**src/rtl/ifetch_unit.sv**
```systemverilog
// Instruction fetch engine: reads opcode at PC and, when IR[ARG_BIT] is set, the operand at PC+1
// over a shared RAM port, then presents IR/ARG with a one-cycle fetch_valid pulse.
module ifetch_unit #(
  parameter int AW      = 8,
  parameter int DW      = 8,
  parameter int ARG_BIT = 3
) (
  input  logic          clk,
  input  logic          rst_n,
  input  logic [AW-1:0] pc,
  input  logic          fetch_req,
  output logic          fetch_ready,
  input  logic          flush,
  output logic          fetch_valid,
  output logic [DW-1:0] IR,
  output logic [DW-1:0] ARG,
  output logic          has_arg,
  output logic          pc_inc,
  output logic          mem_rd,
  output logic [AW-1:0] mem_addr,
  input  logic          mem_gnt,
  input  logic [DW-1:0] mem_rdata
);

  localparam logic [2:0] S_IDLE     = 3'd0;
  localparam logic [2:0] S_OP_REQ   = 3'd1;
  localparam logic [2:0] S_OP_WAIT  = 3'd2;
  localparam logic [2:0] S_ARG_REQ  = 3'd3;
  localparam logic [2:0] S_ARG_WAIT = 3'd4;
  localparam logic [2:0] S_DONE     = 3'd5;

  logic [2:0]    state_q, state_d;
  logic [AW-1:0] addr_q, addr_d;
  logic [DW-1:0] ir_q, ir_d;
  logic [DW-1:0] arg_q, arg_d;
  logic          has_arg_q, has_arg_d;

  always_comb begin
    state_d   = state_q;
    addr_d    = addr_q;
    ir_d      = ir_q;
    arg_d     = arg_q;
    has_arg_d = has_arg_q;
    case (state_q)
      S_IDLE: begin
        if (fetch_req) begin
          addr_d    = pc;
          has_arg_d = 1'b0;
          arg_d     = '0;
          state_d   = S_OP_REQ;
        end
      end
      S_OP_REQ: begin
        if (mem_gnt) state_d = S_OP_WAIT;
      end
      S_OP_WAIT: begin
        ir_d = mem_rdata;
        if (mem_rdata[ARG_BIT]) begin
          has_arg_d = 1'b1;
          addr_d    = addr_q + 1'b1;
          state_d   = S_ARG_REQ;
        end else begin
          state_d = S_DONE;
        end
      end
      S_ARG_REQ: begin
        if (mem_gnt) state_d = S_ARG_WAIT;
      end
      S_ARG_WAIT: begin
        arg_d   = mem_rdata;
        state_d = S_DONE;
      end
      S_DONE:  state_d = S_IDLE;
      default: state_d = S_IDLE;
    endcase
    // A flush discards anything sampled this cycle; IR/ARG keep their last values.
    if (flush) begin
      state_d   = S_IDLE;
      addr_d    = addr_q;
      ir_d      = ir_q;
      arg_d     = arg_q;
      has_arg_d = has_arg_q;
    end
  end

  always_ff @(posedge clk or negedge rst_n) begin
    if (!rst_n) begin
      state_q   <= S_IDLE;
      addr_q    <= '0;
      ir_q      <= '0;
      arg_q     <= '0;
      has_arg_q <= 1'b0;
    end else begin
      state_q   <= state_d;
      addr_q    <= addr_d;
      ir_q      <= ir_d;
      arg_q     <= arg_d;
      has_arg_q <= has_arg_d;
    end
  end

  // Strobes are decoded from state; flush masks them in the cycle it is raised.
  assign fetch_ready = (state_q == S_IDLE);
  assign mem_rd      = (state_q == S_OP_REQ) || (state_q == S_ARG_REQ);
  assign mem_addr    = addr_q;
  assign pc_inc      = ((state_q == S_OP_WAIT) || (state_q == S_ARG_WAIT)) && !flush;
  assign fetch_valid = (state_q == S_DONE) && !flush;
  assign IR          = ir_q;
  assign ARG         = arg_q;
  assign has_arg     = has_arg_q;

endmodule

```
**config.mk**
```make
export PLATFORM = ihp-sg13g2
export DESIGN_NAME = ifetch_unit
export DESIGN_NICKNAME = d
export VERILOG_FILES = /design/src/rtl/ifetch_unit.sv
export SDC_FILE = /design/constraint.sdc
export NUM_CORES = 1
export LEC_CHECK = 0
export ABC_CLOCK_PERIOD_IN_PS = 2150
export BUFFER_PORTS_ARGS = -buffer_cell sg13g2_buf_2
export CORE_MARGIN = 20
export CORE_UTILIZATION = 50
export CTS_CLUSTER_DIAMETER = 100
export DETAILED_ROUTE_END_ITERATION = 7
export PLACE_DENSITY = 0.88
export RECOVER_POWER = 100
export SKIP_CTS_REPAIR_TIMING = 1
export SLEW_MARGIN = 25
export SYNTH_ARGS = -nofsm -noshare
export SYNTH_HDL_FRONTEND = slang
export SYNTH_SLANG_ARGS = --single-unit
```
**constraint.sdc**
```tcl
create_clock -name clk -period 2.15 [get_ports clk]
set_input_delay 0.215 -clock clk [delete_from_list [all_inputs] [get_ports clk]]
set_output_delay 0.215 -clock clk [all_outputs]
set_load 0.005 [all_outputs]
```
### After elaboration in Yosys (flattened, before gate mapping)

Cells that the tools add are included.
Widths: inputs -> output; s select.

| operators by class | value |
|---|---|
| add/sub/neg operators | 1 |
| eq/ne operators | 10 |
| multiplexer cells | 14 |
| bitwise logic cells | 1 |
| reductions and logical operators | 12 |

Operators by type and width:

| cell | count |
|---|---|
| $pmux 8 s2 | 2 |
| $mux 8 | 3 |
| $mux 3 | 5 |
| $pmux 3 s5 | 1 |
| $add 8x1->8 const B | 1 |
| $eq 3x2->1 const B | 2 |
| $eq 3x3->1 const B | 2 |
| $ne 3x3->1 const B | 2 |
| $reduce_and 3->1 | 2 |
| $ne 2x2->1 const B | 2 |
| $reduce_and 4->1 | 1 |
| $reduce_bool 2->1 | 2 |
| $eq 3x1->1 const B | 1 |
| $logic_not 3->1 | 1 |
| $ne 3x2->1 const B | 1 |
| $logic_and 1x1->1 | 2 |
| $logic_or 1x1->1 | 2 |
| $mux 1 | 2 |
| $pmux 1 s2 | 1 |
| $reduce_and 2->1 | 1 |
| $logic_not 1->1 | 1 |
| $not 1->1 | 1 |

| word-level totals | value |
|---|---|
| register bits | 28 |
| output and inout port bits | 29 |
| word-level logic and storage cells | 43 |

### Depth between registers and ports, before layout

Gate-level depths: netlist of the first run.

| depth | value |
|---|---|
| depth after elaboration | 3 |
| gate-level depth with buffers | 7 |

### Worst setup path before layout of the first run

Ideal clock, no wire load.

| timing path | value |
|---|---|
| path kind | flip-flop to flip-flop |
| start point | register state_q[0] |
| end point | register addr_q[6] (netlist: mem_addr[6]) |
| library setup time | 0.117 ns |
| arrival | 0.811 ns |
| data required time | 2.033 ns |
| slack | 1.222 ns |
| stages on the path, launching flop included | 8 |
| clock period less this slack | 0.928 ns |
| cell sequence | dfrbpq_1 -> buf_16 -> nor2b_2 -> nand3_1 -> buf_4 -> nand2b_2 -> o21ai_1 -> a21o_1 |

| on the way | value |
|---|---|
| longest elaborated chain between the ends | 3 |

RTL lines:

| element | RTL line | RTL |
|---|---|---|
| start: declaration | 32 | `logic [2:0] state_q, state_d;` |
| start signal: assignment | 94 | `state_q <= state_d;` |
| $eq 3x2->1 or $logic_not 3->1 (tied branches) | 44 | `case (state_q)` |
| $ne 2x2->1 (no source line) or $reduce_bool 2->1 (tied branches) | -- |  |
| $reduce_and 4->1 (no source line) | -- |  |
| end signal: assignment | 95 | `addr_q <= addr_d;` |
| end: declaration | 33 | `logic [AW-1:0] addr_q, addr_d;` |

Parallel ways exist; a longest one is shown, timed or not.
A chain may end at the register's enable or synchronous reset.

### Final worst setup path of the first run

| timing path | value |
|---|---|
| start point | register state_q[1] |
| end point | register addr_q[3] (netlist: mem_addr[3]) |

Same word-level chain as after synthesis.

==> results.tsv, run 1 <==
stage	metric	value	unit
finish	fillers	281	
setup_path	cp-end-kind	register	
sta	final-hold-violation-count	0	
power	p_leak	132	nW
floorplan	row_count	18	
synthesis	synth.yosys.warnings	1	
cts	htree_levels	2	
sta	min_period	1270	ps
cts	cts_buffer_depth	2	
setup_path	crit_top_cell	buf_1	
floorplan	die_area	12600	sq um
floorplan	boundaryPins	50	
setup_path	slowest_delay	200	ps
finish	multiInputGateArea	1020	sq um
sta	final.setup.tns	0	ps
finish	layout-drive-gt1-share	13.6	%
sta	finalMaxSlewViolations	0	
setup_path	crit_family	buffers and inverters	
detailed_routing	detail_route.iter0.violations	111	
detailed_routing	wl_metal4	69	um
synthesis	netlist_area	2600	sq um
setup_path	crit_required	2220	ps
sta	setup_viol	0	
sta	rsz0062_at_grt	false	
floorplan	start_util	53.1	%
finish	stdcell_area	2980	sq um
detailed_routing	drc	0	
finish	final_net_count	229	
setup_path	cp_max_fo	8	
synthesis	synth-compound-area-share	13.5	%
synthesis	yosysTopAreaCell	dfrbpq_1	
cts	clkTransAtPathRegs	50	ps
synthesis	ys_seq_elements	28	
synthesis	yosysUniqueCellTypes	30	
synthesis	syn_inst	149	
power	ir_drop	2.72	mV
setup_path	critPathSlowestCell	dfrbpq_1	
grt	grtUsageTotal	5.81	%
run_status	status	completed	
synthesis	yosys-top-cells-area	dfrbpq_1, nand2_1, o21ai_1	
detailed_routing	num_vias	1200	
place	io_buffers	49	
sta	fin_worst_skew	4.44	ps
sta	drv_fanout	0	
grt	grt_pass1_wl	7870	um
floorplan	die_h	112	um
synthesis	ys_seq_area_share	52.7	%
cts	cts_made_buffers	5	
grt	antenna_found_initial	0	
grt	grt_pass1_vias	1231	
setup_path	critical_path_class	reg2reg	
setup_path	start_kind	register	
power	power_density	425	nW/um^2
synthesis	synth.net_count	170	
sta	worstMarginPinSlew	317	ps
power	total_power	1.27	mW
floorplan	core_area	4900	sq um
finish	diodes	0	
min_path	min_path_type	in2reg	
synthesis	synth_common_cells	dfrbpq_1, nand2_1, o21ai_1	
synthesis	synth_comb_area_leader	simple AND/OR/NAND/NOR gates	
cts	cts_sinks	28	
sta	finalCritPeriodShare	59.3	%
synthesis	synth-simple-area-share	19.4	%
floorplan	die_x	112	um
grt	grt_max_degree	9	
cts	tritoncts	built	
setup_path	path_buf_inv	3	
grt	grt_overflow	0	
detailed_routing	wl_metal3	2610	um
sta	relSlewSlack	87.3	%
place	place_congestion	0.539	
detailed_routing	postRouteAntennaNets	0	
synthesis	synth_flop_cell	dfrbpq_1	
place	hpwl	4170	um
place	placed_area	2980	sq um
setup_path	cp_cell_sequence	buf_1, mux2_1, and2_1, buf_1, buf_1, a21oi_1, a21oi_1	
synthesis	yosysMostFrequentCell	dfrbpq_1	
detailed_routing	wl	5070	um
synthesis	synthMuxAreaShare	6.27	%
floorplan	taps	0	
finish	area_growth	14.6	%
detailed_routing	routed_via_density	5.83	
synthesis	synth-xor-area-share	0.558	%
setup_path	crit_arrival	1350	ps
detailed_routing	wl_per_cell	24.6	um
sta	max_freq	785	MHz
cts	clock_latency	190	ps
detailed_routing	metal2Wirelength	2390	um
detailed_routing	drtPass1Iterations	4	
synthesis	syn_area_per_cell	17.5	sq um
run	cap_violations	0	
finish	seqCellArea	1370	sq um
synthesis	synth_top_area_share	52.7	%
cts	cts_root_buf	buf_4	
==> cells by family after synthesis <==
logic type,count (synthesis)
AO/OA/AOI/OAI,37
buffers and inverters,17
AND/OR/NAND/NOR,57
multiplexers,9
XOR/XNOR,1
flip-flops,28
==> worst paths after layout <==
check	startpoint	end	slack, ps	cells past startpoint
max	state_q[1]	mem_addr[3]	880	7
min	flush	state_q[2]	200	2
max reg2reg	state_q[1]	mem_addr[3]	880	7
min reg2reg	ARG[0]	ARG[0]	280	2
max in group asynchronous	rst_n	ARG[7]	1290	3
min in group asynchronous	rst_n	mem_addr[4]	340	1
==> state kept, by name, summed over array words and instances, names as in the netlist <==
register,count
ARG,8
state_q,3
IR,8
mem_addr,8
has_arg,1
==> area by class of cell <==
type                    count  share of cell area [%]
multi-input cells         104                    34.0
clock buffers               5                    2.43
repair buffers             61                    16.1
flip-flops and latches     28                    46.0
inverters                   8                    1.46
==> cells in the final DEF, fill, tap and decap left out, types with 2 or more instances in the layout <==
master    count
dfrbpq_1     28
a21oi_1      11
buf_2        21
buf_1        40
a22oi_1       3
o21ai_1      20
mux2_1        9
nand3_1       3
buf_4         5
a21o_1        3
nand2b_1      5
nor2_1        4
nor2b_1       3
nand4_1       2
inv_1         8
nor3_1        4
and2_1        4
nand2_1      26
==> report_power, final <==
group	total (mW)	switching (mW)	internal, mW
registers	0.880	0.0448	0.835
clock network	0.187	0.101	0.0860
logic	0.203	0.100	0.103
==> metrics by stage <==
step | setup WS [ps] | hold slack (ps) | cells | utilization [%]
final | 876 | 198 | 206 | 60.9
after CTS | 891 | 186 | 206 | 62.4
after global routing | 745 | 193 | 206 | 60.9
after detailed placement | 916 | 276 | 201 | 60.9
after global placement | 982 | 271 | 201 | 60.9
after floorplan | 1220 | 270 | 149 | -
==> per-layer routing <==
layer   part of all wire, %  track usage, %  vias up
Metal3                   51            9.91       12
Metal4                  1.4               0        0
Metal2                   47            13.8      544
Metal1                    -               -      644
Metal5                    0               0        -
==> worst reg2reg max path: cells and delay by family, from the launching register on <==
family / cells / stage delay [ps]
AOI/OAI and AO/OA: 2 / 160
DFF: 1 / 200
muxes: 1 / 150
and+or+nand+nor: 1 / 120
buffers and inverters: 3 / 520
Note: power is estimated with default switching activity, not from simulation.
==> run 2, diff against run 1 <==
ABC_AREA = 1   (was default)
ABC_CLOCK_PERIOD_IN_PS = 1250   (was 2150)
clock period = 1.25 ns   (was 2.15 ns; I/O delays follow)
==> run 2 against run 1 <==
  * Combinational power rose to 4.1 times the previous value
  * Core utilization grew 0.94 points
  * Via count decreased by 1.9%
  * Critical path type unchanged
  * Critical endpoint is now ARG[1]
  * Largest cell class unchanged
  * Largest power group unchanged
  * Highest routed layer unchanged
==> results.tsv, run 2 <==
stage	metric	value	unit
min_path	min_path_type	in2reg	
synthesis	syn_inst	149	
synthesis	syn_area_per_cell	17.0	sq um
detailed_routing	drtPass1Iterations	4	
cts	clock_latency	190	ps
place	place_congestion	0.547	
floorplan	die_x	111	um
synthesis	netlist_area	2530	sq um
detailed_routing	drc	0	
synthesis	synth.yosys.warnings	1	
setup_path	crit_arrival	1230	ps
finish	finish.utilization	61.9	%
synthesis	synth_common_cells	dfrbpq_1, inv_1, o21ai_1	
setup_path	critical_path_class	reg2reg	
floorplan	die_h	111	um
floorplan	die_area	12300	sq um
cts	cts_sinks	28	
finish	most-common-layout-cells	buf_1, dfrbpq_1, inv_1, buf_2, o21ai_1	
sta	final.setup.tns	0	ps
synthesis	synth_flop_cell	dfrbpq_1	
grt	grt_overflow	0	
place	dp.cells	204	
detailed_routing	num_vias	1177	
finish	final_cells	208	
floorplan	taps	0	
power	power_density	1000	nW/um^2
cts	htree_levels	2	
cts	clkTransAtPathRegs	50	ps
floorplan	boundaryPins	50	
synthesis	synth_top_area_share	54.3	%
finish	diodes	0	
cts	cts_root_buf	buf_4	
sta	final-hold-violation-count	0	
synthesis	yosysMostFrequentCell	dfrbpq_1	
detailed_routing	postRouteAntennaNets	0	
cts	tritoncts	built	
sta	worstMarginPinSlew	239	ps
grt	grt_max_degree	9	
setup_path	slowest_delay	260	ps
grt	antenna_found_initial	0	
sta	max_freq	853	MHz
finish	layout-drive-gt1-share	18.3	%
setup_path	cp-end-kind	register	
sta	setup_viol	0	
synthesis	synth.net_count	170	
sta	finalMaxSlewViolations	0	
detailed_routing	wl	4950	um
grt	grt_pass1_wl	7650	um
setup_path	crit_required	1310	ps
setup_path	cp_max_fo	8	
finish	final_common_cell	buf_1	
grt	grtUsageTotal	5.65	%
finish	fillers	283	
setup_path	start_kind	register	
sta	fin_worst_skew	4.05	ps
sta	relSlewSlack	90.5	%
finish	final_net_count	231	
floorplan	start_util	52.6	%
sta	rsz0062_at_grt	false	
floorplan	core_area	4800	sq um
synthesis	yosys-top-cells-area	dfrbpq_1, o21ai_1, mux2_1	
run	cap_violations	0	
synthesis	yosysTopAreaCell	dfrbpq_1	
sta	min_period	1170	ps
setup_path	path_buf_inv	2	
sta	drv_fanout	0	
cts	cts_made_buffers	5	
run_status	status	completed	
detailed_routing	routed_via_density	5.66	
power	p_leak	122	nW
setup_path	crit_family	simple AND/OR/NAND/NOR gates	
grt	grt_pass1_vias	1194	
sta	finalCritPeriodShare	93.8	%
finish	area_growth	17.6	%
detailed_routing	detail_route.iter0.violations	86	
synthesis	ys_seq_area_share	54.3	%
cts	cts_buffer_depth	2	
setup_path	critPathSlowestCell	dfrbpq_1	
synthesis	yosysUniqueCellTypes	24	
place	io_buffers	49	
floorplan	row_count	18	
synthesis	ys_seq_elements	28	
setup_path	cp_cell_sequence	inv_1, nand2_1, nor2_1, and2_1, buf_2, nand3_1, o21ai_1	
place	hpwl	4180	um
detailed_routing	wl_per_cell	23.8	um
power	ir_drop	4.93	mV
## run 2: worst paths after layout
check	cells after the start	start	slack (ps)	end
min in group asynchronous	1	rst_n	220	mem_addr[6]
max reg2reg	7	state_q[1]	80	ARG[1]
min reg2reg	2	ARG[4]	300	ARG[4]
min	2	flush	90	state_q[2]
max in group asynchronous	2	rst_n	720	mem_addr[2]
max	7	state_q[1]	80	ARG[1]
## run 2: layout make-up
class | count | area, sq um | area share [%]
flip-flops and latches | 28 | 1370 | 46.2
multi-input cells | 92 | 920 | 31.0
repair buffers | 58 | 461 | 15.5
inverters | 25 | 145 | 4.89
clock buffers | 5 | 72.6 | 2.44
## run 2: cell families (layout without fill, tap and decap cells)
kind of cell           count (synthesis)  after routing  synth area share [%]
AO/OA/AOI/OAI                         30             30                  11.8
flip-flops                            28             28                  54.3
buffers and inverters                 29             88                  9.12
AND/OR/NAND/NOR                       55             55                  19.7
multiplexers                           7              7                  5.03
## run 2: through the flow
step / power (mW) / cell area (sq um) / worst slack (ps) / hold WS, ps
floorplan: 2.38 / 2530 / 258 / 184
global placement: 2.72 / 2960 / 165 / 288
detailed placement: 2.75 / 2960 / 57.2 / 287
CTS: 3.07 / 3030 / 35.6 / 83.4
global route: 3.15 / 2970 / 0.644 / 93.0
finish: 2.97 / 2970 / 77.8 / 90.2
## run 2: per-layer routing
metal	global-route usage (%)	routed length, um	vias up
Metal4	0	75	0
Metal1	-	-	636
Metal5	0	0	-
Metal3	9.20	2310	22
Metal2	14.0	2560	519
## run 2: where the power goes
part,switching (mW),internal (mW)
clock network,0.174,0.148
logic,0.463,0.376
registers,0.156,1.65
total,0.792,2.18
